`src/rtl/pool_stream_engine_if.sv`:
```
// Control, activation-read and packed-output stream signals of pool_stream_engine.
// The master modport is the engine side; slave is the surrounding datapath/SRAM side.
interface pool_stream_engine_if #(
    parameter int unsigned IN_W  = 16,
    parameter int unsigned OUT_W = 8,
    parameter int unsigned IN_H  = 16,
    parameter int unsigned IN_WD = 16,
    parameter int unsigned LANES = 4
);
    localparam int unsigned RW = $clog2(IN_H);
    localparam int unsigned CW = $clog2(IN_WD);

    logic                     start;
    logic [1:0]               pool_type;
    logic [2:0]               pool_stride;
    logic [2:0]               pool_kernel;
    logic                     busy;
    logic                     done;
    logic                     cfg_err;
    logic                     act_rd_en;
    logic [RW-1:0]            act_rd_row;
    logic [CW-1:0]            act_rd_col;
    logic [IN_W-1:0]          act_rd_data;
    logic                     out_valid;
    logic                     out_ready;
    logic [LANES*OUT_W-1:0]   out_data;
    logic [RW-1:0]            out_row;
    logic [CW-1:0]            out_col;

    modport master (
        input  start, pool_type, pool_stride, pool_kernel, act_rd_data, out_ready,
        output busy, done, cfg_err, act_rd_en, act_rd_row, act_rd_col,
        output out_valid, out_data, out_row, out_col
    );

    modport slave (
        output start, pool_type, pool_stride, pool_kernel, act_rd_data, out_ready,
        input  busy, done, cfg_err, act_rd_en, act_rd_row, act_rd_col,
        input  out_valid, out_data, out_row, out_col
    );
endinterface

```
`src/rtl/pool_stream_engine.sv`:
```
// Walks a stored activation frame through a 1-cycle read port, applies NONE/MAX/AVG pooling,
// saturates and packs LANES results per word, and streams words out on valid/ready.
module pool_stream_engine #(
    parameter int unsigned IN_W  = 16,
    parameter int unsigned OUT_W = 8,
    parameter int unsigned IN_H  = 16,
    parameter int unsigned IN_WD = 16,
    parameter int unsigned LANES = 4,
    parameter int unsigned MAX_K = 4
) (
    input  logic                 clock,
    input  logic                 reset,
    pool_stream_engine_if.master io_bus
);
    localparam int unsigned RW = $clog2(IN_H);
    localparam int unsigned CW = $clog2(IN_WD);
    localparam int unsigned LW = (LANES > 1) ? $clog2(LANES) : 1;
    localparam int unsigned SW = IN_W + 4;
    localparam int unsigned DW = LANES * OUT_W;
    localparam logic [SW-1:0] SAT = {{(SW-OUT_W){1'b0}}, {OUT_W{1'b1}}};
    localparam logic [1:0] T_NONE = 2'd0;
    localparam logic [1:0] T_MAX  = 2'd1;
    localparam logic [1:0] T_AVG  = 2'd2;
    localparam logic [1:0] T_BAD  = 2'd3;

    typedef enum logic [2:0] {StIdle, StAccum, StPack, StEmit, StDone} state_t;

    state_t          r_state;
    logic [2:0]      r_k, r_s, r_kr, r_kc;
    logic [1:0]      r_type;
    logic [RW-1:0]   r_r, r_rd_row, r_out_row;
    logic [CW-1:0]   r_c, r_word_col, r_rd_col, r_out_col;
    logic [LW-1:0]   r_lane;
    logic [5:0]      r_idx;
    logic            r_pend, r_busy, r_done, r_cfg_err, r_rd_en, r_out_valid;
    logic [SW-1:0]   r_acc;
    logic [DW-1:0]   r_word, r_out_data;

    logic [2:0]      w_k_eff, w_s_eff, w_nkr, w_nkc, w_shift;
    logic            w_cfg_bad, w_last_read, w_last_col, w_last_row, w_pack_emit, w_go_next;
    logic [5:0]      w_kk;
    logic [RW-1:0]   w_adv_r;
    logic [CW-1:0]   w_adv_c;
    logic [31:0]     w_acc_row, w_acc_col, w_win_row, w_win_col;
    logic [SW-1:0]   w_din, w_res;
    logic [OUT_W-1:0] w_lane_val;
    logic [DW-1:0]   w_word_next;

    function automatic logic [31:0] f_coord(input logic [31:0] pos, input logic [2:0] s,
                                            input logic [2:0] k);
        return pos * {29'd0, s} + {29'd0, k};
    endfunction

    always_comb begin
        w_k_eff = (io_bus.pool_type == T_NONE) ? 3'd1 : io_bus.pool_kernel;
        w_s_eff = (io_bus.pool_type == T_NONE) ? 3'd1 : io_bus.pool_stride;
        w_cfg_bad = (io_bus.pool_type == T_BAD) || (w_s_eff == 3'd0) || (w_k_eff == 3'd0) ||
                    (32'(w_k_eff) > MAX_K) || (32'(w_k_eff) > IN_H) || (32'(w_k_eff) > IN_WD) ||
                    ((io_bus.pool_type == T_AVG) && (w_k_eff == 3'd3));
        w_kk        = {3'd0, r_k} * {3'd0, r_k};
        w_last_read = (r_idx == w_kk - 6'd1);
        w_nkc       = (r_kc == r_k - 3'd1) ? 3'd0 : r_kc + 3'd1;
        w_nkr       = (r_kc == r_k - 3'd1) ? r_kr + 3'd1 : r_kr;
        // A window is the last in its row/column when the next one would not fit.
        w_last_col  = f_coord(32'(r_c) + 32'd1, r_s, r_k) > IN_WD;
        w_last_row  = f_coord(32'(r_r) + 32'd1, r_s, r_k) > IN_H;
        w_adv_r     = w_last_col ? r_r + 1'b1 : r_r;
        w_adv_c     = w_last_col ? '0 : r_c + 1'b1;
        w_acc_row   = f_coord(32'(r_r), r_s, w_nkr);
        w_acc_col   = f_coord(32'(r_c), r_s, w_nkc);
        w_win_row   = f_coord(32'(w_adv_r), r_s, 3'd0);
        w_win_col   = f_coord(32'(w_adv_c), r_s, 3'd0);
        w_din       = {4'd0, io_bus.act_rd_data};
        case (r_k)
            3'd2:    w_shift = 3'd2;
            3'd3:    w_shift = 3'd3;
            3'd4:    w_shift = 3'd4;
            3'd5:    w_shift = 3'd4;
            3'd6:    w_shift = 3'd5;
            3'd7:    w_shift = 3'd5;
            default: w_shift = 3'd0;
        endcase
        w_res       = (r_type == T_AVG) ? (r_acc >> w_shift) : r_acc;
        w_lane_val  = (w_res > SAT) ? {OUT_W{1'b1}} : w_res[OUT_W-1:0];
        w_word_next = r_word;
        w_word_next[r_lane*OUT_W +: OUT_W] = w_lane_val;
        w_pack_emit = (r_lane == LW'(LANES - 1)) || w_last_col;
        w_go_next   = ((r_state == StPack) && !w_pack_emit) ||
                      ((r_state == StEmit) && io_bus.out_ready && !(w_last_row && w_last_col));
    end

    always_ff @(posedge clock) begin
        if (reset) begin
            r_state <= StIdle;
            r_k <= '0; r_s <= '0; r_kr <= '0; r_kc <= '0; r_type <= '0;
            r_r <= '0; r_c <= '0; r_word_col <= '0; r_lane <= '0; r_idx <= '0;
            r_pend <= 1'b0; r_acc <= '0; r_word <= '0;
            r_busy <= 1'b0; r_done <= 1'b0; r_cfg_err <= 1'b0; r_rd_en <= 1'b0;
            r_rd_row <= '0; r_rd_col <= '0;
            r_out_valid <= 1'b0; r_out_data <= '0; r_out_row <= '0; r_out_col <= '0;
        end else begin
            r_done    <= 1'b0;
            r_cfg_err <= 1'b0;
            case (r_state)
                StIdle: begin
                    if (io_bus.start) begin
                        if (w_cfg_bad) begin
                            r_cfg_err <= 1'b1;
                        end else begin
                            r_k <= w_k_eff; r_s <= w_s_eff; r_type <= io_bus.pool_type;
                            r_r <= '0; r_c <= '0; r_lane <= '0; r_word <= '0;
                            r_kr <= '0; r_kc <= '0; r_idx <= '0; r_acc <= '0; r_pend <= 1'b0;
                            r_rd_en <= 1'b1; r_rd_row <= '0; r_rd_col <= '0;
                            r_busy <= 1'b1;
                            r_state <= StAccum;
                        end
                    end
                end
                StAccum: begin
                    // Data for the read issued last cycle arrives now.
                    r_pend <= r_rd_en;
                    if (r_pend) begin
                        if (r_type == T_MAX) begin
                            if (w_din > r_acc) r_acc <= w_din;
                        end else begin
                            r_acc <= r_acc + w_din;
                        end
                    end
                    if (r_rd_en) begin
                        if (w_last_read) begin
                            r_rd_en <= 1'b0;
                        end else begin
                            r_kr <= w_nkr; r_kc <= w_nkc; r_idx <= r_idx + 6'd1;
                            r_rd_row <= w_acc_row[RW-1:0];
                            r_rd_col <= w_acc_col[CW-1:0];
                        end
                    end
                    if (r_pend && !r_rd_en) r_state <= StPack;
                end
                StPack: begin
                    r_word <= w_word_next;
                    if (r_lane == '0) r_word_col <= r_c;
                    if (w_pack_emit) begin
                        r_word      <= '0;
                        r_out_valid <= 1'b1;
                        r_out_data  <= w_word_next;
                        r_out_row   <= r_r;
                        r_out_col   <= (r_lane == '0) ? r_c : r_word_col;
                        r_state     <= StEmit;
                    end else begin
                        r_lane <= r_lane + 1'b1;
                    end
                end
                StEmit: begin
                    if (io_bus.out_ready) begin
                        r_out_valid <= 1'b0;
                        r_lane      <= '0;
                        if (w_last_row && w_last_col) begin
                            r_done  <= 1'b1;
                            r_busy  <= 1'b0;
                            r_state <= StDone;
                        end
                    end
                end
                StDone:  r_state <= StIdle;
                default: r_state <= StIdle;
            endcase
            if (w_go_next) begin
                r_r <= w_adv_r; r_c <= w_adv_c;
                r_kr <= '0; r_kc <= '0; r_idx <= '0; r_acc <= '0; r_pend <= 1'b0;
                r_rd_en  <= 1'b1;
                r_rd_row <= w_win_row[RW-1:0];
                r_rd_col <= w_win_col[CW-1:0];
                r_state  <= StAccum;
            end
        end
    end

    assign io_bus.busy       = r_busy;
    assign io_bus.done       = r_done;
    assign io_bus.cfg_err    = r_cfg_err;
    assign io_bus.act_rd_en  = r_rd_en;
    assign io_bus.act_rd_row = r_rd_row;
    assign io_bus.act_rd_col = r_rd_col;
    assign io_bus.out_valid  = r_out_valid;
    assign io_bus.out_data   = r_out_data;
    assign io_bus.out_row    = r_out_row;
    assign io_bus.out_col    = r_out_col;
endmodule

```
`src/flat_wrapper.sv`:
```
// flat-port wrapper written by rule: the top's interface ports become plain ports
module pool_stream_engine_flat 
#(
    parameter int unsigned IN_W  = 16,
    parameter int unsigned OUT_W = 8,
    parameter int unsigned IN_H  = 16,
    parameter int unsigned IN_WD = 16,
    parameter int unsigned LANES = 4,
    parameter int unsigned MAX_K = 4
)
  (clock, reset, io_bus_start, io_bus_pool_type, io_bus_pool_stride, io_bus_pool_kernel, io_bus_act_rd_data, io_bus_out_ready, io_bus_busy, io_bus_done, io_bus_cfg_err, io_bus_act_rd_en, io_bus_act_rd_row, io_bus_act_rd_col, io_bus_out_valid, io_bus_out_data, io_bus_out_row, io_bus_out_col);
  pool_stream_engine_if #(.IN_W(IN_W), .OUT_W(OUT_W), .IN_H(IN_H), .IN_WD(IN_WD), .LANES(LANES)) io_bus_i ();
  input  logic clock;
  input  logic reset;
  input wire logic [$bits(io_bus_i.start)-1:0] io_bus_start;
  input wire logic [$bits(io_bus_i.pool_type)-1:0] io_bus_pool_type;
  input wire logic [$bits(io_bus_i.pool_stride)-1:0] io_bus_pool_stride;
  input wire logic [$bits(io_bus_i.pool_kernel)-1:0] io_bus_pool_kernel;
  input wire logic [$bits(io_bus_i.act_rd_data)-1:0] io_bus_act_rd_data;
  input wire logic [$bits(io_bus_i.out_ready)-1:0] io_bus_out_ready;
  output wire logic [$bits(io_bus_i.busy)-1:0] io_bus_busy;
  output wire logic [$bits(io_bus_i.done)-1:0] io_bus_done;
  output wire logic [$bits(io_bus_i.cfg_err)-1:0] io_bus_cfg_err;
  output wire logic [$bits(io_bus_i.act_rd_en)-1:0] io_bus_act_rd_en;
  output wire logic [$bits(io_bus_i.act_rd_row)-1:0] io_bus_act_rd_row;
  output wire logic [$bits(io_bus_i.act_rd_col)-1:0] io_bus_act_rd_col;
  output wire logic [$bits(io_bus_i.out_valid)-1:0] io_bus_out_valid;
  output wire logic [$bits(io_bus_i.out_data)-1:0] io_bus_out_data;
  output wire logic [$bits(io_bus_i.out_row)-1:0] io_bus_out_row;
  output wire logic [$bits(io_bus_i.out_col)-1:0] io_bus_out_col;
  assign io_bus_i.start = io_bus_start;
  assign io_bus_i.pool_type = io_bus_pool_type;
  assign io_bus_i.pool_stride = io_bus_pool_stride;
  assign io_bus_i.pool_kernel = io_bus_pool_kernel;
  assign io_bus_i.act_rd_data = io_bus_act_rd_data;
  assign io_bus_i.out_ready = io_bus_out_ready;
  assign io_bus_busy = io_bus_i.busy;
  assign io_bus_done = io_bus_i.done;
  assign io_bus_cfg_err = io_bus_i.cfg_err;
  assign io_bus_act_rd_en = io_bus_i.act_rd_en;
  assign io_bus_act_rd_row = io_bus_i.act_rd_row;
  assign io_bus_act_rd_col = io_bus_i.act_rd_col;
  assign io_bus_out_valid = io_bus_i.out_valid;
  assign io_bus_out_data = io_bus_i.out_data;
  assign io_bus_out_row = io_bus_i.out_row;
  assign io_bus_out_col = io_bus_i.out_col;
  pool_stream_engine #(.IN_W(IN_W), .OUT_W(OUT_W), .IN_H(IN_H), .IN_WD(IN_WD), .LANES(LANES), .MAX_K(MAX_K)) u_core (.clock(clock), .reset(reset), .io_bus(io_bus_i));
endmodule
```
`config.mk`:
```
export PLATFORM = asap7
export DESIGN_NAME = pool_stream_engine_flat
export DESIGN_NICKNAME = d
export VERILOG_FILES = /design/src/rtl/pool_stream_engine_if.sv /design/src/rtl/pool_stream_engine.sv /design/src/flat_wrapper.sv
export SDC_FILE = /design/constraint.sdc
export NUM_CORES = 1
export LEC_CHECK = 0
export BUFFER_PORTS_ARGS = -buffer_cell BUFx2_ASAP7_75t_R
export CAP_MARGIN = 20
export CORE_AREA = 2 2 18.3 18.5
export CORNER = BC
export DETAILED_ROUTE_END_ITERATION = 6
export DIE_AREA = 0 0 20.3 20.5
export GPL_ROUTABILITY_DRIVEN = 0
export PLACE_DENSITY = 0.89
export SLEW_MARGIN = 10
export SYNTH_ARGS = -nofsm -noshare
export SYNTH_HDL_FRONTEND = slang
export SYNTH_SLANG_ARGS = --single-unit
```
`constraint.sdc`:
```
# times in ps, capacitances in fF
create_clock -name clock -period 1110 [get_ports clock]
set_input_delay 0 -clock clock [delete_from_list [all_inputs] [get_ports clock]]
set_output_delay 0 -clock clock [all_outputs]
set_load 1 [all_outputs]
```
==> impl_metrics.toml, run 1 <==
[critical_path]
crit_required_ps = 1165
r2r_cells = 17
timing.rr.end = "u_core.r_acc[16]"
critical_path.startpoint = "u_core.r_s[0]"
crit_type = "reg2reg"
r2r_slack_ps = 431
cp_num_buf_inv = 1
worstSetupEndpoint = "u_core.r_acc[16]"
r2r-start = "u_core.r_s[0]"
cpMostUsedCell = "AO21x1"
arrival_ps = 734
cpPeakStageDelay_ps = 105
cp.depth = 17
path_cells = "INVx1 > AO21x1 > AO32x1 > OA21x2 > AO21x1 > AO21x1 > FAx1 > OR2x2 > AO21x1 > OAI21x1 > AOI21x1 > AND2x4 > AO21x2 > AO32x1 > NOR2x1 > OA21x2 > AND3x1"
worst_setup_path_end_kind = "register"
cp-start-kind = "register"
path_max_fanout = 29
critPathTopFamily = "compound AO/OA/AOI/OAI gates"
critical-path-slowest-cell = "DFFHQNx1"

[clocking]
clkTransAtPathRegs_ps = 14
ctsLongestPathBuffers = 2
cts_resized = 0
clk_latency_ps = 64
cts-buffers-inserted = 17
clockRootBuffer = "BUFx4"
cts_sinks = 143
cts_tree = "built"
cts_max_level = 4

[die]
start_util_pct = 59.6
die_w_microns = 20.3
rows = 60
coreArea_sq_um = 262
io_pins = 81
dieArea_sq_um = 416
die_h_microns = 20.5

[timing]
rsz0062_at_grt = "no"
setup_viol = 0
fin_setup_tns_ps = 0
fmax_ghz = 1.47
hold_viol_final = 0
relSlewSlack_pct = 33.0
tightestPinTransition_ps = 214
layout_setup_ws_ps = 431
period_share_pct = 61.2
slew_violations = 0
fin_crit_ps = 679
skew_ps = 4.57

[synth]
yosysMostFrequentCell = "DFFHQNx1"
ys_types = 44
yosysTopAreaCellShare_pct = 26.7
synth_fp_nets = 1334
synth_area_leaders = "DFFHQNx1 27%, OA211x2 6.2%, XNOR2x2 5.9%"
synthTopCellsByCount = "143 x DFFHQNx1, 142 x INVx1, 103 x BUFx2"
synth.ff_latch_count = 143
synth_ff_type = "DFFHQNx1"
syn_avg_cell_area_sq_um = 0.121
synthCells = 1298
synth_top_area_cell = "DFFHQNx1"
synth_area_sq_um = 156
yosys_warnings = 1
yosysSeqAreaShare_pct = 26.7
synthArstFlopShare_pct = 0

[grt]
grt_pass1_wl_microns = 5470
grt_pass1_vias = 11000
grt_max_degree = 59
grtUsageTotal_pct = 9.83
grt_overflow = 0

[route]
avgRoutedWirePerCell_microns = 2.35
vias = 12300
viasPerCell = 8.33
drc_errors = 0
drtAntennaViolNets = 0
wirelength_microns = 3470
drtIter0Drc = 434
drtPass1Iterations = 4

[finish]
fin_nets = 1383
post-route-util_pct = 64.3
antenna_cells = 0
final_cell_area_sq_um = 169
drive_gt1_share_pct = 39.3
n_fill_cell = 1248
syn_to_final_growth_pct = 7.86

[placement]
portBuffers = 80
dpl_cell_area_sq_um = 158
post-dp-hpwl_microns = 2440
place_ws_ps = 446

[power_and_ir_drop]
power_density_nw_per_um2 = 4010
cellLeakagePower_uw = 0.114
power.total_uw = 676
peakVddDrop_v = 0.00225

[outcome]
status = "complete, no violations"

[hold_path]
hold_class = "in2reg"

[job]
drv_cap = 0
-- worst register-to-register path, stage by stage (launching register included) --
cell and delay [ps]:
DFFHQNx1 105, INVx1 73, AO21x1 32, AO32x1 21
OA21x2 17, AO21x1 16, AO21x1 24, FAx1 52
OR2x2 24, AO21x1 18, OAI21x1 11, AOI21x1 30
AND2x4 29, AO21x2 24, AO32x1 59, NOR2x1 80
OA21x2 36, AND3x1 18
-- report_power, final --
group / total [uW] / internal (uW) / switching [uW]
sequential: 246 / 219 / 27.6
combinational: 221 / 92.0 / 129
clock: 208 / 109 / 99.4
total: 676 / 420 / 256
-- kinds of logic (layout without fill, tap and decap cells) --
logic type,count (synthesis),after routing,synth area share (%)
compound gates,394,394,30.1
xor+xnor,73,73,7.50
fa+ha+maj,34,34,3.22
buf+inv,250,312,9.16
flops,143,143,26.7
simple gates,404,404,23.4
-- stage by stage --
stage | hold slack, ps | cells
2_1_floorplan | -0.454 | 1298
3_3_place_gp | 20.8 | 1393
3_5_place_dp | 20.7 | 1393
4_1_cts | 0.581 | 1478
5_1_grt | 0.00205 | 1480
6_report | 0.780 | 1480
-- state kept, by name, summed over array words and instances (netlist names), 6 cells and up --
signal / cells
u_core.io_bus.out_data: 32
u_core.r_acc: 20
u_core.r_idx: 6
u_core.r_word: 32
-- final cells by class --
class	instances	area, sq um	area share, %
multi-input combinational	905	100	59.5
sequential	143	41.7	24.7
timing repair buffer	138	10.1	5.99
inverter	142	6.21	3.68
clock buffer	19	3.83	2.27
tap	120	3.50	2.07
clock inverter	13	2.97	1.76
-- routing by layer --
layer,vias to the layer above,share of wire (%),wire length (microns),global-route usage (%)
M2,6617,35,1230,23.0
M5,2,2.7,94,2.08
M6,0,0,0,0
M7,-,0,0,0
M3,1005,50,1730,20.6
M1,4602,-,-,-
M4,106,12,421,1.77
-- placed cells by master (no fill, tap or decap), types with 3 or more instances in the layout --
cell and n:
AND2x2 90, AND3x1 52, AND4x1 14, AND5x1 4
AO21x1 93, AO221x1 13, AO22x1 13, AO32x1 22
AOI211x1 39, AOI21x1 19, AOI22x1 3, BUFx10 16
BUFx2 135, BUFx3 3, DFFHQNx1 143, FAx1 8
INVx1 142, INVx5 3, MAJx2 26, NAND2x1 79
NAND3x1 3, NOR2x1 57, OA211x2 83, OA21x2 47
OA22x2 4, OA33x2 3, OAI21x1 16, OAI22x1 32
OR2x2 31, OR3x1 50, OR4x1 15, XNOR2x2 58
XOR2x2 13
-- repair_timing --
| action | in CTS | in global routing |
|---|---|---|
| hold buffers | 53 | 2 |
| endpoints found under the setup margin | 0 | 0 |
| hold endpoints to repair | 48 | 2 |
| setup buffers | 0 | 0 |
-- worst min path at each step --
stage	startpoint	end	slack (ps)	cells after the start
2_1_floorplan	io_bus_start	u_core.io_bus.cfg_err	-0.5	1
3_3_place_gp	io_bus_start	u_core.io_bus.cfg_err	21	2
3_5_place_dp	io_bus_start	u_core.io_bus.cfg_err	21	2
4_1_cts	io_bus_act_rd_data[11]	u_core.r_acc[11]	0.6	5
5_1_grt	io_bus_pool_kernel[2]	u_core.r_k[2]	0.002	5
6_report	io_bus_act_rd_data[12]	u_core.r_acc[12]	0.8	6
Note: power is estimated with default switching activity, not from simulation.
==> run 2: changes to the inputs <==
clock period = 690 ps   (was 1110 ps; I/O delays follow)
==> run 2 against run 1 <==
  * Total power grew 60%
  * Via count fell by 0.47%
  * The flow now finishes with violations (negative hold slack)
  * Maximum frequency is 20% higher
  * Non-clock buffer count rose by 12
  * Largest power group unchanged
  * Cell area grew 0.41%
  * Flip-flop and latch count stayed put
==> impl_metrics.toml, run 2 (synthesis results as in run 1) <==
[critical_path]
cp-start-kind = "register"
arrival_ps = 622
crit_required_ps = 744
path_max_fanout = 22
crit_type = "reg2reg"
r2r_slack_ps = 122
worst_setup_path_end_kind = "register"

[timing]
skew_ps = 6.57
hold-worst-slack_ps = -3.61
fin_setup_tns_ps = 0
period_share_pct = 82.3
relSlewSlack_pct = 39.3
fmax_ghz = 1.76
hold_viol_final = 2
setup_viol = 0
fin_crit_ps = 568
slew_violations = 0
tightestPinTransition_ps = 194
layout_setup_ws_ps = 122
rsz0062_at_grt = "no"

[power_and_ir_drop]
cellLeakagePower_uw = 0.115
power.internal_uw = 669
power_frac_clock_pct = 30.3
switching_share_pct = 38.2
power_frac_comb_pct = 34.5
peakVddDrop_v = 0.00318
power_switching_uw = 414
power_density_nw_per_um2 = 6390
seqPwrFrac_pct = 35.2

[finish]
final_common_cell = "DFFHQNx1"
fin_nets = 1395
drive_gt1_share_pct = 39.9
stdcell_count = 1492
n_fill_cell = 1233
final_cell_mix = "143 x DFFHQNx1, 142 x INVx1, 139 x BUFx2, 93 x AO21x1, 90 x AND2x2"
antenna_cells = 0
final_cell_area_sq_um = 169
syn_to_final_growth_pct = 8.30

[placement]
dp.cells = 1401
post-dp-hpwl_microns = 2450
dpl_cell_area_sq_um = 159
portBuffers = 80
place_ws_ps = 128

[die]
die_h_microns = 20.5
io_pins = 81
start_util_pct = 59.6
rows = 60
dieArea_sq_um = 416
die_w_microns = 20.3
coreArea_sq_um = 262

[clocking]
cts-buffers-inserted = 17
cts_sinks = 143
cts_tree = "built"
clkTransAtPathRegs_ps = 14
clockRootBuffer = "BUFx4"
ctsLongestPathBuffers = 2
cts_max_level = 4
clk_latency_ps = 66
cts_setup_buffers = 0
cts_resized = 0

[route]
drtIter0Drc = 395
drtAntennaViolNets = 0
viasPerCell = 8.23
vias = 12300
drtPass1Iterations = 6
wirelength_microns = 3450
drc_errors = 0
avgRoutedWirePerCell_microns = 2.31

[outcome]
status = "complete, but fails checks"
violations = "negative hold slack"

[hold_path]
hold_class = "in2reg"

[grt]
grt_pass1_wl_microns = 5440
grt_overflow = 0
grt_pass1_vias = 10800
grt_max_degree = 59
grtUsageTotal_pct = 9.81

[job]
drv_cap = 0
run 2: cell count changes in the layout (fill, tap and decap cells not counted), sizes merged:
| cell | delta |
|---|---|
| INV | +2 |
| BUF | +11 |
| CKINVDC | -1 |
run 2: through the flow:
| stage | util, % | hold WS (ps) | power (uW) |
|---|---|---|---|
| final | 64.6 | -3.61 | 1080 |
| after global placement | 60.4 | 20.8 | 746 |
| after floorplan | - | -0.454 | 717 |
| after detailed placement | 60.4 | 20.9 | 750 |
| after CTS | 64.5 | 0.137 | 1080 |
| after global routing | 64.6 | 0.406 | 1110 |
run 2: final cells by class:
| type | instances | area [sq um] | area share [%] |
|---|---|---|---|
| Multi-Input combinational cell | 905 | 100 | 59.3 |
| Sequential cell | 143 | 41.7 | 24.6 |
| Timing Repair Buffer | 150 | 11.1 | 6.55 |
| Inverter | 142 | 6.21 | 3.67 |
| Clock buffer | 18 | 3.60 | 2.13 |
| Tap cell | 120 | 3.50 | 2.07 |
| Clock inverter | 14 | 2.90 | 1.71 |
run 2: worst paths after layout:
kind,from,to,cells past startpoint
setup / recovery,u_core.r_c[0],u_core.r_idx[4],18
hold / removal,reset,u_core.io_bus.act_rd_col[0],4
setup reg to reg,u_core.r_c[0],u_core.r_idx[4],18
hold reg to reg,u_core.r_word[31],u_core.r_word[31],1
run 2: routing by layer:
metal	wire, microns	track usage [%]	vias up
M1	-	-	4627
M2	1220	23.1	6575
M3	1730	20.5	988
M4	431	2.01	80
M5	70	1.77	2
M6	1	0	2
M7	0	0	-
run 2: critical path, stage by stage (launching register included):
cell and delay [ps]:
DFFHQNx1 37, BUFx3 30, INVx1 25, AND2x2 26, AO32x1 23, OA21x2 17
AO32x1 21, AO21x1 25, FAx1 49, OR2x2 22, AO21x1 17, OAI21x1 11
AOI21x1 28, AND2x4 28, AO21x2 24, AO32x1 56, NOR2x1 47, BUFx3 33
AND4x1 26
run 2: power groups by stage:
stage	sequential, uW	clock (uW)	combinational, uW
floorplan	375	0	343
global placement	391	0	355
detailed placement	392	0	358
CTS	381	328	368
global route	383	338	385
finish	382	329	373
run 2: repair_timing:
| action | CTS | global route |
|---|---|---|
| hold buffers | 57 | 2 |
| setup endpoints to repair | 0 | 0 |
| endpoints found under the hold margin | 43 | 2 |
==> run 3: changes to the inputs <==
clock period = 525 ps   (was 690 ps; I/O delays follow)
==> run 3 against run 2 <==
  * The flow now finishes without violations
  * Final cell count increased by 0.27%
  * Clock skew decreased by 1.5 ps
  * Combinational power increased by 34%
  * Clock power increased by 34%
  * Flip-flop and latch count unchanged
  * Hold slack improved by 4.7 ps
  * Critical path type unchanged
  * Largest cell class unchanged
  * Largest power group is now combinational cells
==> impl_metrics.toml, run 3 (synthesis results as in run 1) <==
[clocking]
cts_setup_buffers = 0
cts-buffers-inserted = 17
cts_tree = "built"
cts_max_level = 4
clockRootBuffer = "BUFx4"
clkTransAtPathRegs_ps = 14
ctsLongestPathBuffers = 2
cts_sinks = 143
clk_latency_ps = 64

[power_and_ir_drop]
switching_share_pct = 37.8
power_switching_uw = 543
peakVddDrop_v = 0.00452
power_frac_comb_pct = 34.8
power_density_nw_per_um2 = 8460
power_frac_clock_pct = 30.7
power.internal_uw = 894
power.total_uw = 1440
cellLeakagePower_uw = 0.116
seqPwrFrac_pct = 34.6

[die]
rows = 60
io_pins = 81
die_h_microns = 20.5
coreArea_sq_um = 262
start_util_pct = 59.6
dieArea_sq_um = 416
die_w_microns = 20.3

[critical_path]
path_max_fanout = 16
critical_path.startpoint = "u_core.r_s[0]"
arrival_ps = 568
critPathTopFamily = "compound AO/OA/AOI/OAI gates"
cpPeakStageDelay_ps = 61
r2r_slack_ps = 11
r2r-start = "u_core.r_s[0]"
cpMostUsedCell = "AO21x1"
cp_num_buf_inv = 1
path_cells = "AND2x2 > AO21x1 > AO32x1 > OA21x2 > AO21x1 > AO21x1 > FAx1 > AND5x1 > AO21x1 > AND2x4 > AO21x2 > AO32x1 > NOR2x1 > BUFx3 > OA21x2"
worst_setup_path_end_kind = "register"
crit_type = "reg2reg"
cp-start-kind = "register"
critical-path-slowest-cell = "DFFHQNx1"
r2r_cells = 15
crit_required_ps = 579
timing.rr.end = "u_core.r_acc[4]"
cp.depth = 15

[placement]
dpl_cell_area_sq_um = 160
post-dp-hpwl_microns = 2460
portBuffers = 80

[finish]
fin_nets = 1399
final_common_cell = "DFFHQNx1"
final_cell_area_sq_um = 170
antenna_cells = 0
syn_to_final_growth_pct = 8.59
drive_gt1_share_pct = 40.0
final_cell_mix = "143 x DFFHQNx1, 142 x INVx1, 133 x BUFx2, 93 x AO21x1, 90 x AND2x2"
post-route-util_pct = 64.7

[route]
drc_errors = 0
vias = 12300
m2_length_microns = 1180
dr_wl_m3_microns = 1720
drtAntennaViolNets = 0
drtIter0Drc = 363
wirelength_microns = 3430
wl_m4_microns = 437
drtPass1Iterations = 4
avgRoutedWirePerCell_microns = 2.29
viasPerCell = 8.21

[grt]
grt_max_degree = 49
grt_pass1_wl_microns = 5480
grtUsageTotal_pct = 9.83
grt_overflow = 0
grt_pass1_vias = 11000

[timing]
setup_viol = 0
fin_setup_tns_ps = 0
hold-worst-slack_ps = 1.07
fmax_ghz = 1.95
relSlewSlack_pct = 39.6
skew_ps = 5.07
period_share_pct = 97.8
hold_viol_final = 0
rsz0062_at_grt = "no"
slew_violations = 0
fin_crit_ps = 514
tightestPinTransition_ps = 193

[job]
drv_cap = 0

[hold_path]
worstHoldPathCells = 6
min_from = "io_bus_act_rd_data[0]"
worstHoldEndpoint = "u_core.r_acc[0]"
hold_class = "in2reg"

[outcome]
status = "complete, no violations"
-- run 3: worst max-delay path by stage --
stage,end
after CTS,u_core.r_acc[4]
final,u_core.r_acc[4]
after global placement,u_core.r_acc[4]
after global routing,u_core.r_acc[4]
after detailed placement,u_core.r_acc[4]
after floorplan,u_core.io_bus.act_rd_row[3]
-- run 3: worst reg2reg max path, stage by stage (launching register included) --
cell      delay [ps]
DFFHQNx1          61
AND2x2            30
AO21x1            16
AO32x1            22
OA21x2            17
AO21x1            15
AO21x1            24
FAx1              53
AND5x1            25
AO21x1            37
AND2x4            31
AO21x2            25
AO32x1            44
NOR2x1            45
BUFx3             35
OA21x2            23
-- run 3: metal layers --
metal / part of all wire [%] / track usage (%) / vias up
M6: 0.15 / 0.146 / 2
M7: 0.029 / 0.0550 / -
M3: 50 / 20.4 / 960
M2: 34 / 23.0 / 6592
M4: 13 / 1.91 / 98
M5: 2.4 / 2.02 / 2
M1: - / - / 4634
-- run 3: cell type report --
cell class                      instances  area (sq um)
Inverter                              142          6.21
Clock inverter                         13          2.43
Clock buffer                           19          3.83
Multi-Input combinational cell        905           100
Fill cell                            1235          92.6
Timing Repair Buffer                  154          11.8
Tap cell                              120          3.50
Sequential cell                       143          41.7
-- run 3: repair_timing --
item,in CTS,in global routing
endpoints found under the hold margin,43,0
resized for setup,0,0
hold buffers,53,0
setup endpoints to repair,0,0
-- run 3: metrics by stage --
| step | setup WS, ps | instances |
|---|---|---|
| floorplan | 33.4 | 1298 |
| global placement | 32.4 | 1409 |
| detailed placement | 20.5 | 1411 |
| CTS | 21.6 | 1496 |
| global route | 1.96 | 1496 |
| finish | 11.3 | 1496 |
-- run 3: power groups by stage --
stage / Sequential [uW] / Combinational, uW / Clock, uW
after floorplan: 492 / 450 / 0
after CTS: 496 / 494 / 441
final: 497 / 500 / 441
after global routing: 499 / 516 / 453
after global placement: 509 / 475 / 0
after detailed placement: 510 / 481 / 0
